[src/rtl/cache_pkg.sv]
// Shared cache field widths, address slice helpers and refill state encoding.
// Used by the refill engine and the cache control FSM.
package cache_pkg;

   localparam int unsigned ADDR_W   = 15;
   localparam int unsigned DATA_W   = 8;
   localparam int unsigned OFFSET_W = 2;
   localparam int unsigned INDEX_W  = 5;
   localparam int unsigned TAG_W    = ADDR_W - INDEX_W - OFFSET_W;

   typedef enum logic [2:0] {
      ST_IDLE  = 3'd0,
      ST_REQ   = 3'd1,
      ST_WRITE = 3'd2,
      ST_TAG   = 3'd3,
      ST_DONE  = 3'd4
   } refill_state_e;

   function automatic logic [TAG_W-1:0] addr_tag(input logic [ADDR_W-1:0] a);
      return a[ADDR_W-1 -: TAG_W];
   endfunction

   function automatic logic [INDEX_W-1:0] addr_index(input logic [ADDR_W-1:0] a);
      return a[OFFSET_W +: INDEX_W];
   endfunction

   function automatic logic [OFFSET_W-1:0] addr_offset(input logic [ADDR_W-1:0] a);
      return a[OFFSET_W-1:0];
   endfunction

endpackage

[src/rtl/cache_line_refill_word_ctr.sv]
// Word-offset counter for a line refill: loads a start offset, increments
// modulo the line size and flags (registered) the final word of the line.
module refill_word_ctr
   import cache_pkg::*;
(
   input  logic                clk,
   input  logic                rst_n,
   input  logic                load,
   input  logic [OFFSET_W-1:0] load_val,
   input  logic                inc,
   output logic [OFFSET_W-1:0] cnt,
   output logic                last
);

   logic [OFFSET_W-1:0] cnt_q, cnt_d;
   logic [OFFSET_W-1:0] start_q, start_d;
   logic                last_q, last_d;
   logic [OFFSET_W-1:0] cnt_nxt;
   logic [OFFSET_W-1:0] start_m1;

   always_comb begin
      cnt_d    = cnt_q;
      start_d  = start_q;
      last_d   = last_q;
      cnt_nxt  = cnt_q + 1'b1;
      start_m1 = start_q - 1'b1;
      if (load) begin
         cnt_d   = load_val;
         start_d = load_val;
         last_d  = 1'b0;
      end else if (inc) begin
         cnt_d  = cnt_nxt;
         // the word just before the start offset (mod line size) closes the line
         last_d = (cnt_nxt == start_m1);
      end
   end

   always_ff @(posedge clk or negedge rst_n) begin
      if (!rst_n) begin
         cnt_q   <= '0;
         start_q <= '0;
         last_q  <= 1'b0;
      end else begin
         cnt_q   <= cnt_d;
         start_q <= start_d;
         last_q  <= last_d;
      end
   end

   assign cnt  = cnt_q;
   assign last = last_q;

endmodule

[src/rtl/cache_line_refill.sv]
// Miss-refill engine: fetches a cache line word by word from RAM, writes the
// data array, then tag/valid. CRITICAL_WORD_FIRST_EN starts at the miss offset.
module cache_line_refill
   import cache_pkg::*;
(
   input  logic                globalclock,
   input  logic                reset,
   input  logic                fill_req,
   input  logic [ADDR_W-1:0]   miss_addr,
   output logic                fill_busy,
   output logic                fill_done,
   output logic                mem_req,
   output logic [ADDR_W-1:0]   mem_addr,
   input  logic                mem_ack,
   input  logic [DATA_W-1:0]   mem_rdata,
   output logic                line_wr_en,
   output logic [INDEX_W-1:0]  line_index,
   output logic [OFFSET_W-1:0] line_offset,
   output logic [DATA_W-1:0]   line_wr_data,
   output logic                tag_wr_en,
`ifdef CRITICAL_WORD_FIRST_EN
   output logic                crit_valid,
`endif
   output logic [TAG_W-1:0]    tag_wr_data
);

   refill_state_e       state_q, state_d;
   logic [TAG_W-1:0]    tag_q, tag_d;
   logic [INDEX_W-1:0]  idx_q, idx_d;
   logic [DATA_W-1:0]   data_q, data_d;
   logic [OFFSET_W-1:0] cnt;
   logic                last;
   logic                ctr_load;
   logic                ctr_inc;
   logic [OFFSET_W-1:0] start_off;

`ifdef CRITICAL_WORD_FIRST_EN
   logic first_q, first_d;
   assign start_off = addr_offset(miss_addr);
`else
   logic unused_miss_offset;
   assign start_off          = '0;
   assign unused_miss_offset = ^addr_offset(miss_addr);
`endif

   assign ctr_load = (state_q == ST_IDLE) && fill_req;
   assign ctr_inc  = (state_q == ST_WRITE) && !last;

   refill_word_ctr u_word_ctr (
      .clk      (globalclock),
      .rst_n    (reset),
      .load     (ctr_load),
      .load_val (start_off),
      .inc      (ctr_inc),
      .cnt      (cnt),
      .last     (last)
   );

   always_ff @(posedge globalclock or negedge reset) begin
      if (!reset) state_q <= ST_IDLE;
      else        state_q <= state_d;
   end

   always_comb begin
      state_d = state_q;
      unique case (state_q)
         ST_IDLE:  if (fill_req) state_d = ST_REQ;
         ST_REQ:   if (mem_ack)  state_d = ST_WRITE;
         ST_WRITE: state_d = last ? ST_TAG : ST_REQ;
         ST_TAG:   state_d = ST_DONE;
         ST_DONE:  state_d = ST_IDLE;
         default:  state_d = ST_IDLE;
      endcase
   end

   always_comb begin
      tag_d  = tag_q;
      idx_d  = idx_q;
      data_d = data_q;
      if (ctr_load) begin
         tag_d = addr_tag(miss_addr);
         idx_d = addr_index(miss_addr);
      end
      if ((state_q == ST_REQ) && mem_ack) data_d = mem_rdata;
   end

`ifdef CRITICAL_WORD_FIRST_EN
   always_comb begin
      first_d = first_q;
      if (ctr_load)                   first_d = 1'b1;
      else if (state_q == ST_WRITE)   first_d = 1'b0;
   end
`endif

   always_ff @(posedge globalclock or negedge reset) begin
      if (!reset) begin
         tag_q   <= '0;
         idx_q   <= '0;
         data_q  <= '0;
`ifdef CRITICAL_WORD_FIRST_EN
         first_q <= 1'b0;
`endif
      end else begin
         tag_q   <= tag_d;
         idx_q   <= idx_d;
         data_q  <= data_d;
`ifdef CRITICAL_WORD_FIRST_EN
         first_q <= first_d;
`endif
      end
   end

   // outputs decode state and registered fields only
   always_comb begin
      fill_busy    = 1'b0;
      fill_done    = 1'b0;
      mem_req      = 1'b0;
      mem_addr     = '0;
      line_wr_en   = 1'b0;
      line_index   = idx_q;
      line_offset  = '0;
      line_wr_data = '0;
      tag_wr_en    = 1'b0;
      tag_wr_data  = '0;
`ifdef CRITICAL_WORD_FIRST_EN
      crit_valid   = 1'b0;
`endif
      unique case (state_q)
         ST_IDLE: ;
         ST_REQ: begin
            fill_busy = 1'b1;
            mem_req   = 1'b1;
            mem_addr  = {tag_q, idx_q, cnt};
         end
         ST_WRITE: begin
            fill_busy    = 1'b1;
            line_wr_en   = 1'b1;
            line_offset  = cnt;
            line_wr_data = data_q;
`ifdef CRITICAL_WORD_FIRST_EN
            crit_valid   = first_q;
`endif
         end
         ST_TAG: begin
            fill_busy   = 1'b1;
            tag_wr_en   = 1'b1;
            tag_wr_data = tag_q;
         end
         ST_DONE: begin
            fill_busy = 1'b1;
            fill_done = 1'b1;
         end
         default: ;
      endcase
   end

endmodule

[config.mk]
export PLATFORM = ihp-sg13g2
export DESIGN_NAME = cache_line_refill
export DESIGN_NICKNAME = d
export VERILOG_FILES = /design/src/rtl/cache_pkg.sv /design/src/rtl/cache_line_refill_word_ctr.sv /design/src/rtl/cache_line_refill.sv
export SDC_FILE = /design/constraint.sdc
export NUM_CORES = 1
export LEC_CHECK = 0
export ABC_AREA = 1
export BUFFER_PORTS_ARGS = -buffer_cell sg13g2_buf_2
export CELL_PAD_IN_SITES_DETAIL_PLACEMENT = 2
export CELL_PAD_IN_SITES_GLOBAL_PLACEMENT = 2
export CORE_MARGIN = 17
export CORE_UTILIZATION = 28
export CTS_CLUSTER_DIAMETER = 100
export DETAILED_ROUTE_END_ITERATION = 7
export PLACE_DENSITY_LB_ADDON = 0.12
export SYNTH_ARGS = -nofsm -noshare
export SYNTH_HDL_FRONTEND = slang
export SYNTH_SLANG_ARGS = --single-unit
[constraint.sdc]
create_clock -name globalclock -period 1.3 [get_ports globalclock]
set_clock_uncertainty 0.15 [all_clocks]
set_input_delay 0.26 -clock globalclock [delete_from_list [all_inputs] [get_ports globalclock]]
set_output_delay 0.26 -clock globalclock [all_outputs]
set_load 0.05 [all_outputs]
==> results.py, run 1 <==
metrics = {
    "critical_path": {
        "slowest_delay_ns": 0.22,
        "path_max_fanout": 8,
        "critPathRequiredTime_ns": 0.89,
        "critical_path.startpoint": "state_q[0]",
        "cp-end-kind": "output pin",
        "crit_chain": "inv_4 > nor3_2 > inv_2 > buf_8 > nor2_2 > buf_8",
        "crit_arrival_ns": 0.90,
        "slowest_stage": "dfrbpq_2",
        "crit_type": "flop to output pin",
        "reg2reg_from": "state_q[2]",
        "cpMostUsedCell": "buf_8",
        "startpoint_type": "flop",
    },
    "worst_hold_path": {
        "hold_start": "mem_rdata[6]",
        "hp-class": "input port to flop",
    },
    "routing": {
        "vias": 1344,
        "drt_iter0_drc": 63,
        "vias_per_cell": 5.03,
        "antenna_left": 0,
        "first_pass_iters": 4,
        "wl_per_cell_um": 26.2,
        "drt-total-wl_um": 6990,
        "drc_errors": 0,
    },
    "timing": {
        "maxSlewViolCount": 0,
        "finalHoldViolations": 0,
        "setup_slack_ns": -0.0148,
        "period_minus_slack_ns": 1.31,
        "rsz0062_at_grt": "yes",
        "final-setup-viol-count": 14,
        "worst_pin_slew_ns": 0.214,
        "max_freq_mhz": 761,
        "drv_fanout": 0,
        "max_slew_margin": 0.915,
        "post-route-period-util": 1.01,
    },
    "clock_network": {
        "cts_tree": "built",
        "cts-root-to-sink-buffers": 2,
        "root_buffer": "buf_4",
        "htree_levels": 2,
        "numCtsBuffers": 5,
        "cts.clk_slew.worst_paths_ns": 0.05,
        "worstSkewPairLatency_ns": 0.20,
        "clkSinkCount": 27,
        "ctsHoldBuffers": 0,
    },
    "floorplan": {
        "boundaryPins": 70,
        "fp-row-count": 24,
        "core_mm2": 0.00840,
        "dieArea_mm2": 0.0162,
        "die_h_um": 127,
        "tapCellCount": 0,
        "start_util": 0.290,
        "fp.dieW_um": 127,
    },
    "yosys": {
        "syn_area_per_cell_um2": 14.4,
        "synth_area_leaders": "dfrbpq_1 54%, nor2_1 8.9%, inv_1 6.9%",
        "yosys.area.top_type": "dfrbpq_1",
        "synth_commonest_cells": "31 x inv_1, 30 x nor2_1, 27 x dfrbpq_1, 20 x nand2_1",
        "yosysWarningCount": 1,
        "syn_area_mm2": 0.00244,
        "synth_ff_type": "dfrbpq_1",
        "synth_top_area_frac": 0.542,
        "ys_seq_area_frac": 0.542,
        "syn_inst": 169,
        "synth.distinct_cells": 20,
        "syn-num-nets": 196,
        "synth-seq-cells": 27,
        "synth_most_common_cell": "inv_1",
    },
    "finish": {
        "diodes": 0,
        "areaGrowthSynthToFinish_pct": 64.2,
        "final_core_util": 0.477,
        "final_nets": 293,
        "fin_area_mm2": 0.00401,
        "layout.cells.non_filler": 267,
        "drive_gt1_frac": 0.468,
        "n_fill_cell": 542,
    },
    "power_and_ir_drop": {
        "intPower_mw": 3.00,
        "power_density_mw_per_mm2": 1210,
        "power_frac_clock": 0.072,
        "fin_total_pwr_mw": 4.87,
        "p_sw_mw": 1.87,
        "worst_ir_drop_vdd_mv": 8.23,
        "p_leak_nw": 309,
        "seq_power_share": 0.363,
        "p_sw_frac": 0.384,
        "comb_power_share": 0.566,
    },
    "global_routing": {
        "grt_pass1_vias": 1527,
        "antenna_found_initial": 0,
        "grt_max_degree": 9,
        "grt-ovfl-total": 0,
        "grt.total_usage": 0.0603,
        "grt_pass1_wl_um": 10500,
    },
    "placement": {
        "pre_cts_ws_ns": 0.0597,
        "hpwl_um": 5430,
        "io_buffers": 67,
        "gp_congestion": 0.526,
        "placed_cells": 247,
        "place_area_mm2": 0.00323,
    },
    "status": {
        "outcome": "finished, violations left",
        "failed_checks": "negative setup slack",
    },
    "flow_run": {
        "cap_viol_max_count": 0,
    },
}
## stage by stage
stage,hold WS [ns],TNS [ns]
floorplan,0.116,-2.93
global placement,0.126,0
detailed placement,0.130,0
CTS,0.0761,-0.533
global route,0.0794,-2.83
finish,0.0816,-0.0769
## worst max-delay path, delay by kind of cell (launching register included)
kind / cells / cell delay (ns)
buf+inv: 4 / 0.31
flops: 1 / 0.22
simple gates: 2 / 0.17
## sequential cells by signal (all words and copies together) (netlist names)
name             count
state_q              3
u_word_ctr.cnt       2
line_index           5
u_word_ctr.last      1
data_q               8
tag_q                8
## kinds of logic (layout without fill, tap and decap cells)
group | after synthesis | after routing | synth area share
XOR/XNOR | 1 | 1 | 0.00595
flip-flops | 27 | 27 | 0.542
AO/OA/AOI/OAI | 25 | 25 | 0.0929
buffers and inverters | 39 | 137 | 0.103
AND/OR/NAND/NOR | 77 | 77 | 0.256
## layer usage
layer,wire length [µm],GRT usage,up-vias
Metal1,-,-,728
Metal4,6,0,0
Metal3,2580,0.0819,4
Metal5,0,0,-
Metal2,4400,0.170,612
## area by class of cell
class	instances	area, µm²	area share
flip-flops and latches	27	1330	0.332
clock buffers	7	87.1	0.0217
clock inverters	1	5.44	0.00136
repair buffers	96	1390	0.346
multi-input cells	103	1000	0.250
inverters	33	198	0.0494
## path summary, 6_finish.rpt
path	endpoint	slack (ns)	depth (start not counted)
min in group asynchronous	data_q[6]	0.15	1
max	mem_addr[14]	-0.01	6
min reg2reg	data_q[6]	0.14	2
max reg2reg	line_index[2]	0.04	6
max in group asynchronous	data_q[1]	0.56	2
min	data_q[6]	0.08	3
## power by group through the flow
stage,clock network (mW),logic (mW),registers (mW)
3_3_place_gp,0,2.00,1.77
6_report,0.348,2.75,1.77
4_1_cts,0.359,2.71,1.77
3_5_place_dp,0,2.06,1.79
5_1_grt,0.391,2.93,1.79
2_1_floorplan,0,1.34,1.86
## cell usage in the layout (no fill, tap or decap), types with 3 or more instances in the layout
cell / count
buf_4: 11
inv_4: 3
buf_8: 36
nor2b_2: 13
a21oi_1: 11
buf_1: 23
buf_2: 33
nand2_1: 19
nor2_1: 11
inv_1: 30
nor3_2: 3
nor2_2: 20
nand3_1: 3
dfrbpq_1: 24
dfrbpq_2: 3
o21ai_1: 14
## what timing repair did
item / 4_1_cts / 5_1_grt
setup buffers: 9 / 4
hold endpoints to repair: 0 / 0
endpoints found under the setup margin: 35 / 37
gates resized for setup: 86 / 5
pin swaps: 12 / 5
(Power assumes the default switching activity.)
==> run 2: changes to the inputs <==
--- a/config.mk
+++ b/config.mk
@@ -10,10 +10,11 @@
 export CELL_PAD_IN_SITES_DETAIL_PLACEMENT = 2
 export CELL_PAD_IN_SITES_GLOBAL_PLACEMENT = 2
 export CORE_MARGIN = 17
-export CORE_UTILIZATION = 28
+export CORE_UTILIZATION = 25
 export CTS_CLUSTER_DIAMETER = 100
 export DETAILED_ROUTE_END_ITERATION = 7
 export PLACE_DENSITY_LB_ADDON = 0.12
+export RECOVER_POWER = 25
 export SYNTH_ARGS = -nofsm -noshare
 export SYNTH_HDL_FRONTEND = slang
 export SYNTH_SLANG_ARGS = --single-unit
==> run 2 against run 1 <==
The flow still finishes with violations (negative setup slack). Critical endpoint is now line_wr_data[4]. Via count is 0.22% higher. Clock power shrank 1%. Critical path depth down 1. Final cell count down 0.75%. Utilization fell by 4.6 points. Sequential share of layout area stayed put. Critical path type unchanged. Combinational power about the same. Sequential cell count unchanged. Fmax barely moved. Clock-buffer cell count unchanged. Power decreased by 0.80%.
==> results.py, run 2 (synthesized netlist as in run 1, its figures left out) <==
metrics = {
    "routing": {
        "drc_errors": 0,
        "drt-total-wl_um": 6680,
        "antenna_left": 0,
        "drt_iter0_drc": 65,
        "drt-metal2-wl_um": 3710,
        "dr_wl_metal3_um": 2910,
        "vias_per_cell": 5.08,
        "wl_metal4_um": 65,
        "wl_per_cell_um": 25.2,
        "vias": 1347,
        "first_pass_iters": 4,
    },
    "floorplan": {
        "die_h_um": 133,
        "core_mm2": 0.00930,
        "start_util": 0.262,
        "boundaryPins": 70,
        "fp.dieW_um": 133,
        "fp-row-count": 25,
        "dieArea_mm2": 0.0176,
        "tapCellCount": 0,
    },
    "global_routing": {
        "grt.total_usage": 0.0540,
        "grt-ovfl-total": 0,
        "antenna_found_initial": 0,
        "grt_pass1_wl_um": 10700,
        "grt_max_degree": 9,
        "grt_pass1_vias": 1564,
    },
    "finish": {
        "drive_gt1_frac": 0.472,
        "fin_area_mm2": 0.00401,
        "final_nets": 291,
        "diodes": 0,
        "areaGrowthSynthToFinish_pct": 64.2,
        "final_cell_mix": "37 x buf_8, 31 x buf_2, 29 x inv_1",
        "layout_commonest_cell": "buf_8",
    },
    "critical_path": {
        "reg2reg_from": "state_q[2]",
        "crit_arrival_ns": 0.91,
        "crit_family": "buffers and inverters",
        "cp-end-kind": "output pin",
        "startpoint_type": "flop",
        "critPathRequiredTime_ns": 0.89,
        "critical_path.startpoint": "state_q[1]",
        "cpMostUsedCell": "buf_8",
        "reg2reg_slack_ns": 0.12,
        "slowest_stage": "dfrbpq_2",
        "path_depth": 5,
        "crit_chain": "buf_1 > nand2_2 > buf_8 > nor2b_2 > buf_8",
        "r2r_cells": 6,
        "crit_end": "line_wr_data[4]",
        "reg2reg_to": "line_index[3]",
        "crit_type": "flop to output pin",
        "path_max_fanout": 8,
        "critPathBufInv": 3,
        "slowest_delay_ns": 0.23,
    },
    "placement": {
        "hpwl_um": 5340,
        "io_buffers": 67,
        "place_area_mm2": 0.00323,
        "gp_congestion": 0.524,
    },
    "timing": {
        "worst_pin_slew_ns": 0.244,
        "setup_slack_ns": -0.0160,
        "max_freq_mhz": 760,
        "post-route-period-util": 1.01,
        "finalHoldViolations": 0,
        "timing.hold.ws_ns": 0.0894,
        "max_slew_margin": 0.903,
        "drv_fanout": 0,
        "period_minus_slack_ns": 1.32,
        "maxSlewViolCount": 0,
        "final-setup-viol-count": 11,
        "tns_ns": -0.0473,
        "rsz0062_at_grt": "yes",
    },
    "clock_network": {
        "ctsHoldBuffers": 0,
        "numCtsBuffers": 5,
        "cts-root-to-sink-buffers": 2,
        "htree_levels": 2,
        "cts_tree": "built",
        "root_buffer": "buf_4",
        "cts.clk_slew.worst_paths_ns": 0.05,
        "clkSinkCount": 27,
        "worstSkewPairLatency_ns": 0.19,
    },
    "power_and_ir_drop": {
        "power_frac_clock": 0.071,
        "power_density_mw_per_mm2": 1200,
        "seq_power_share": 0.365,
        "p_sw_mw": 1.85,
        "worst_ir_drop_vdd_mv": 8.88,
        "intPower_mw": 2.98,
        "comb_power_share": 0.564,
        "p_leak_nw": 362,
        "p_sw_frac": 0.383,
    },
    "status": {
        "failed_checks": "negative setup slack",
        "outcome": "finished, violations left",
    },
    "worst_hold_path": {
        "hp-class": "input port to flop",
    },
    "flow_run": {
        "cap_viol_max_count": 0,
    },
}
==> run 2: final cells by class <==
| type | count | area (µm²) |
|---|---|---|
| Fill cell | 627 | 5290 |
| Timing Repair Buffer | 94 | 1380 |
| Multi-Input combinational cell | 103 | 1000 |
| Clock buffer | 7 | 87.1 |
| Clock inverter | 1 | 5.44 |
| Sequential cell | 27 | 1330 |
| Inverter | 33 | 203 |
==> run 2: metal layers <==
| layer | up-vias | share of wire | track usage |
|---|---|---|---|
| Metal4 | 0 | 0.0097 | 0.00106 |
| Metal1 | 726 | - | - |
| Metal2 | 612 | 0.56 | 0.133 |
| Metal5 | - | 0 | 0 |
| Metal3 | 9 | 0.43 | 0.0876 |
==> run 2: worst min-delay path by stage <==
stage	endpoint	cells after the start	start
after detailed placement	data_q[2]	2	data_q[2]
final	data_q[1]	3	mem_rdata[1]
after global placement	data_q[2]	2	data_q[2]
after floorplan	data_q[5]	2	data_q[5]
after global routing	data_q[0]	3	mem_rdata[0]
after CTS	line_index[0]	3	miss_addr[2]
==> run 2: power by group through the flow <==
| stage | Clock (mW) | Sequential, mW | Combinational, mW |
|---|---|---|---|
| finish | 0.343 | 1.76 | 2.72 |
| global placement | 0 | 1.77 | 1.98 |
| floorplan | 0 | 1.86 | 1.34 |
| CTS | 0.357 | 1.77 | 2.67 |
| detailed placement | 0 | 1.78 | 2.04 |
| global route | 0.384 | 1.79 | 2.91 |
==> run 2: worst min-delay path: stages <==
cell	delay, ns
buf_2	0.06
inv_1	0.03
o21ai_1	0.05
==> run 2: repair_timing <==
item                                    4_1_cts  5_1_grt
gates resized for setup                      89        9
endpoints found under the setup margin       35       38
pin swaps                                     5        7
cloned                                        0        0
setup buffers                                 5        4
==> run 2: through the flow <==
step / std cells / setup WS (ns) / power (mW) / util
after floorplan: 169 / -0.188 / 3.20 / -
after global placement: 249 / 0.110 / 3.76 / 0.347
after detailed placement: 249 / 0.0836 / 3.83 / 0.347
after CTS: 262 / -0.0340 / 4.79 / 0.423
after global routing: 265 / -0.0879 / 5.09 / 0.431
final: 265 / -0.0160 / 4.83 / 0.431
==> run 3: changes to the inputs <==
==> constraint.sdc (replaced) <==
create_clock -name globalclock -period 1.1 [get_ports globalclock]
set_clock_uncertainty 0.15 [all_clocks]
set_input_delay 0.22 -clock globalclock [delete_from_list [all_inputs] [get_ports globalclock]]
set_output_delay 0.22 -clock globalclock [all_outputs]
set_load 0.05 [all_outputs]
==> run 3 against run 2 <==
The run still ends with negative setup slack unresolved. Clock-buffer cell count unchanged. Register-to-register slack worse by 0.16 ns. Hold slack worse by 0.047 ns. Critical endpoint is now mem_addr[9]. Largest power group unchanged.
==> results.py, run 3 (synthesized netlist as in run 1, its figures left out) <==
metrics = {
    "status": {
        "outcome": "finished, violations left",
        "failed_checks": "negative setup slack",
    },
    "global_routing": {
        "grt-ovfl-total": 0,
        "grt_pass1_wl_um": 10700,
        "use_metal3": 0.0763,
        "use_metal4": 0,
        "grt_pass1_vias": 1544,
        "grt-busiest-layer": "Metal2",
        "antenna_found_initial": 0,
        "grt.total_usage": 0.0550,
        "globalRoutemetal2Util": 0.153,
        "grt_max_degree": 9,
    },
    "critical_path": {
        "r2r_cells": 6,
        "crit_type": "flop to output pin",
        "slowest_stage": "dfrbpq_2",
        "reg2reg_from": "state_q[1]",
        "crit_chain": "nor3_2 > inv_4 > buf_8 > nor2_2 > buf_8",
        "slowest_delay_ns": 0.23,
        "startpoint_type": "flop",
        "cp-end-kind": "output pin",
        "critPathRequiredTime_ns": 0.73,
        "crit_family": "buffers and inverters",
        "critPathBufInv": 3,
        "reg2reg_to": "data_q[2]",
        "reg2reg_slack_ns": -0.04,
        "cpMostUsedCell": "buf_8",
        "crit_arrival_ns": 0.92,
        "path_max_fanout": 6,
    },
    "power_and_ir_drop": {
        "worst_ir_drop_vdd_mv": 7.97,
        "p_leak_nw": 351,
        "fin_total_pwr_mw": 6.17,
        "power_density_mw_per_mm2": 1430,
    },
    "placement": {
        "hpwl_um": 5250,
        "place_area_mm2": 0.00335,
        "gp_congestion": 0.509,
        "io_buffers": 67,
    },
    "routing": {
        "vias": 1314,
        "drt_iter0_drc": 69,
        "antenna_left": 0,
        "dr_wl_metal3_um": 2600,
        "vias_per_cell": 4.83,
        "wl_metal4_um": 0,
        "drt-total-wl_um": 6740,
        "drt-metal2-wl_um": 4150,
        "drc_errors": 0,
        "wl_per_cell_um": 24.8,
        "first_pass_iters": 3,
    },
    "timing": {
        "period_minus_slack_ns": 1.29,
        "setup_slack_ns": -0.187,
        "post-route-period-util": 1.17,
        "final-setup-viol-count": 50,
        "timing.hold.ws_ns": 0.0425,
        "worst_pin_slew_ns": 0.214,
        "maxSlewViolCount": 0,
        "rsz0062_at_grt": "yes",
        "finalHoldViolations": 0,
        "drv_fanout": 0,
        "max_slew_margin": 0.915,
        "max_freq_mhz": 777,
    },
    "finish": {
        "diodes": 0,
        "layout_commonest_cell": "buf_8",
        "final_nets": 298,
        "drive_gt1_frac": 0.526,
        "areaGrowthSynthToFinish_pct": 77.2,
        "fin_area_mm2": 0.00432,
        "final_cell_mix": "48 x buf_8, 36 x buf_2, 28 x inv_1",
    },
    "worst_hold_path": {
        "holdPathEnd": "data_q[1]",
        "hp-class": "input port to flop",
        "hold_start": "mem_rdata[1]",
        "whs_path_depth": 3,
    },
    "clock_network": {
        "clkSinkCount": 27,
        "cts-root-to-sink-buffers": 2,
        "worstSkewPairLatency_ns": 0.20,
        "root_buffer": "buf_4",
        "cts_tree": "built",
        "ctsHoldBuffers": 0,
        "htree_levels": 2,
        "cts.clk_slew.worst_paths_ns": 0.05,
        "numCtsBuffers": 5,
    },
    "floorplan": {
        "die_h_um": 133,
        "fp.dieW_um": 133,
        "dieArea_mm2": 0.0176,
        "boundaryPins": 70,
        "core_mm2": 0.00930,
        "tapCellCount": 0,
        "start_util": 0.262,
        "fp-row-count": 25,
    },
    "flow_run": {
        "cap_viol_max_count": 0,
    },
}
## run 3: cell types whose count changed in the layout (fill, tap and decap cells not counted), moves of 2 or more
cell	before	now
buf_1	23	15
buf_16	0	2
buf_2	31	36
buf_4	10	7
buf_8	37	48
## run 3: area by class of cell
| class | count | area [µm²] |
|---|---|---|
| fillers | 604 | 4980 |
| repair buffers | 101 | 1670 |
| flip-flops and latches | 27 | 1330 |
| multi-input cells | 103 | 1010 |
| inverters | 33 | 220 |
| clock buffers | 7 | 87.1 |
| clock inverters | 1 | 5.44 |
## run 3: power by group
group / internal [mW] / switching, mW / total (mW)
registers: 1.92 / 0.167 / 2.09
clock network: 0.192 / 0.219 / 0.411
logic: 1.79 / 1.88 / 3.67
## run 3: worst max-delay path by stage
stage                from           end  cells past startpoint
5_1_grt        state_q[1]  mem_addr[14]                      5
2_1_floorplan  state_q[0]   mem_addr[2]                      4
6_report       state_q[1]   mem_addr[9]                      5
3_5_place_dp   state_q[0]   mem_addr[1]                      6
3_3_place_gp   state_q[0]   mem_addr[1]                      6
4_1_cts        state_q[1]   mem_addr[4]                      5
## run 3: worst reg2reg max path, stage delays in order (launching register included)
cell	delay (ns)
dfrbpq_2	0.23
nor3_2	0.15
buf_2	0.12
buf_8	0.08
nand2_2	0.09
buf_8	0.11
o21ai_1	0.08
## run 3: layer usage
layer / vias up / share of wire
Metal5: - / 0
Metal4: 0 / 0
Metal3: 0 / 0.39
Metal2: 576 / 0.61
Metal1: 738 / -
## run 3: per-stage QoR
step / utilization / setup TNS [ns] / setup WS, ns / cells
finish: 0.465 / -6.26 / -0.187 / 272
global route: 0.465 / -10.86 / -0.268 / 272
CTS: 0.447 / -6.50 / -0.196 / 269
detailed placement: 0.360 / -0.109 / -0.0282 / 254
global placement: 0.360 / -0.0305 / -0.00678 / 254
floorplan: - / -7.90 / -0.347 / 169
## run 3: what timing repair did
| item | in CTS | in global routing |
|---|---|---|
| pin swaps | 15 | 4 |
| setup buffers | 8 | 7 |
| resized for setup | 94 | 18 |
| setup endpoints to repair | 40 | 60 |
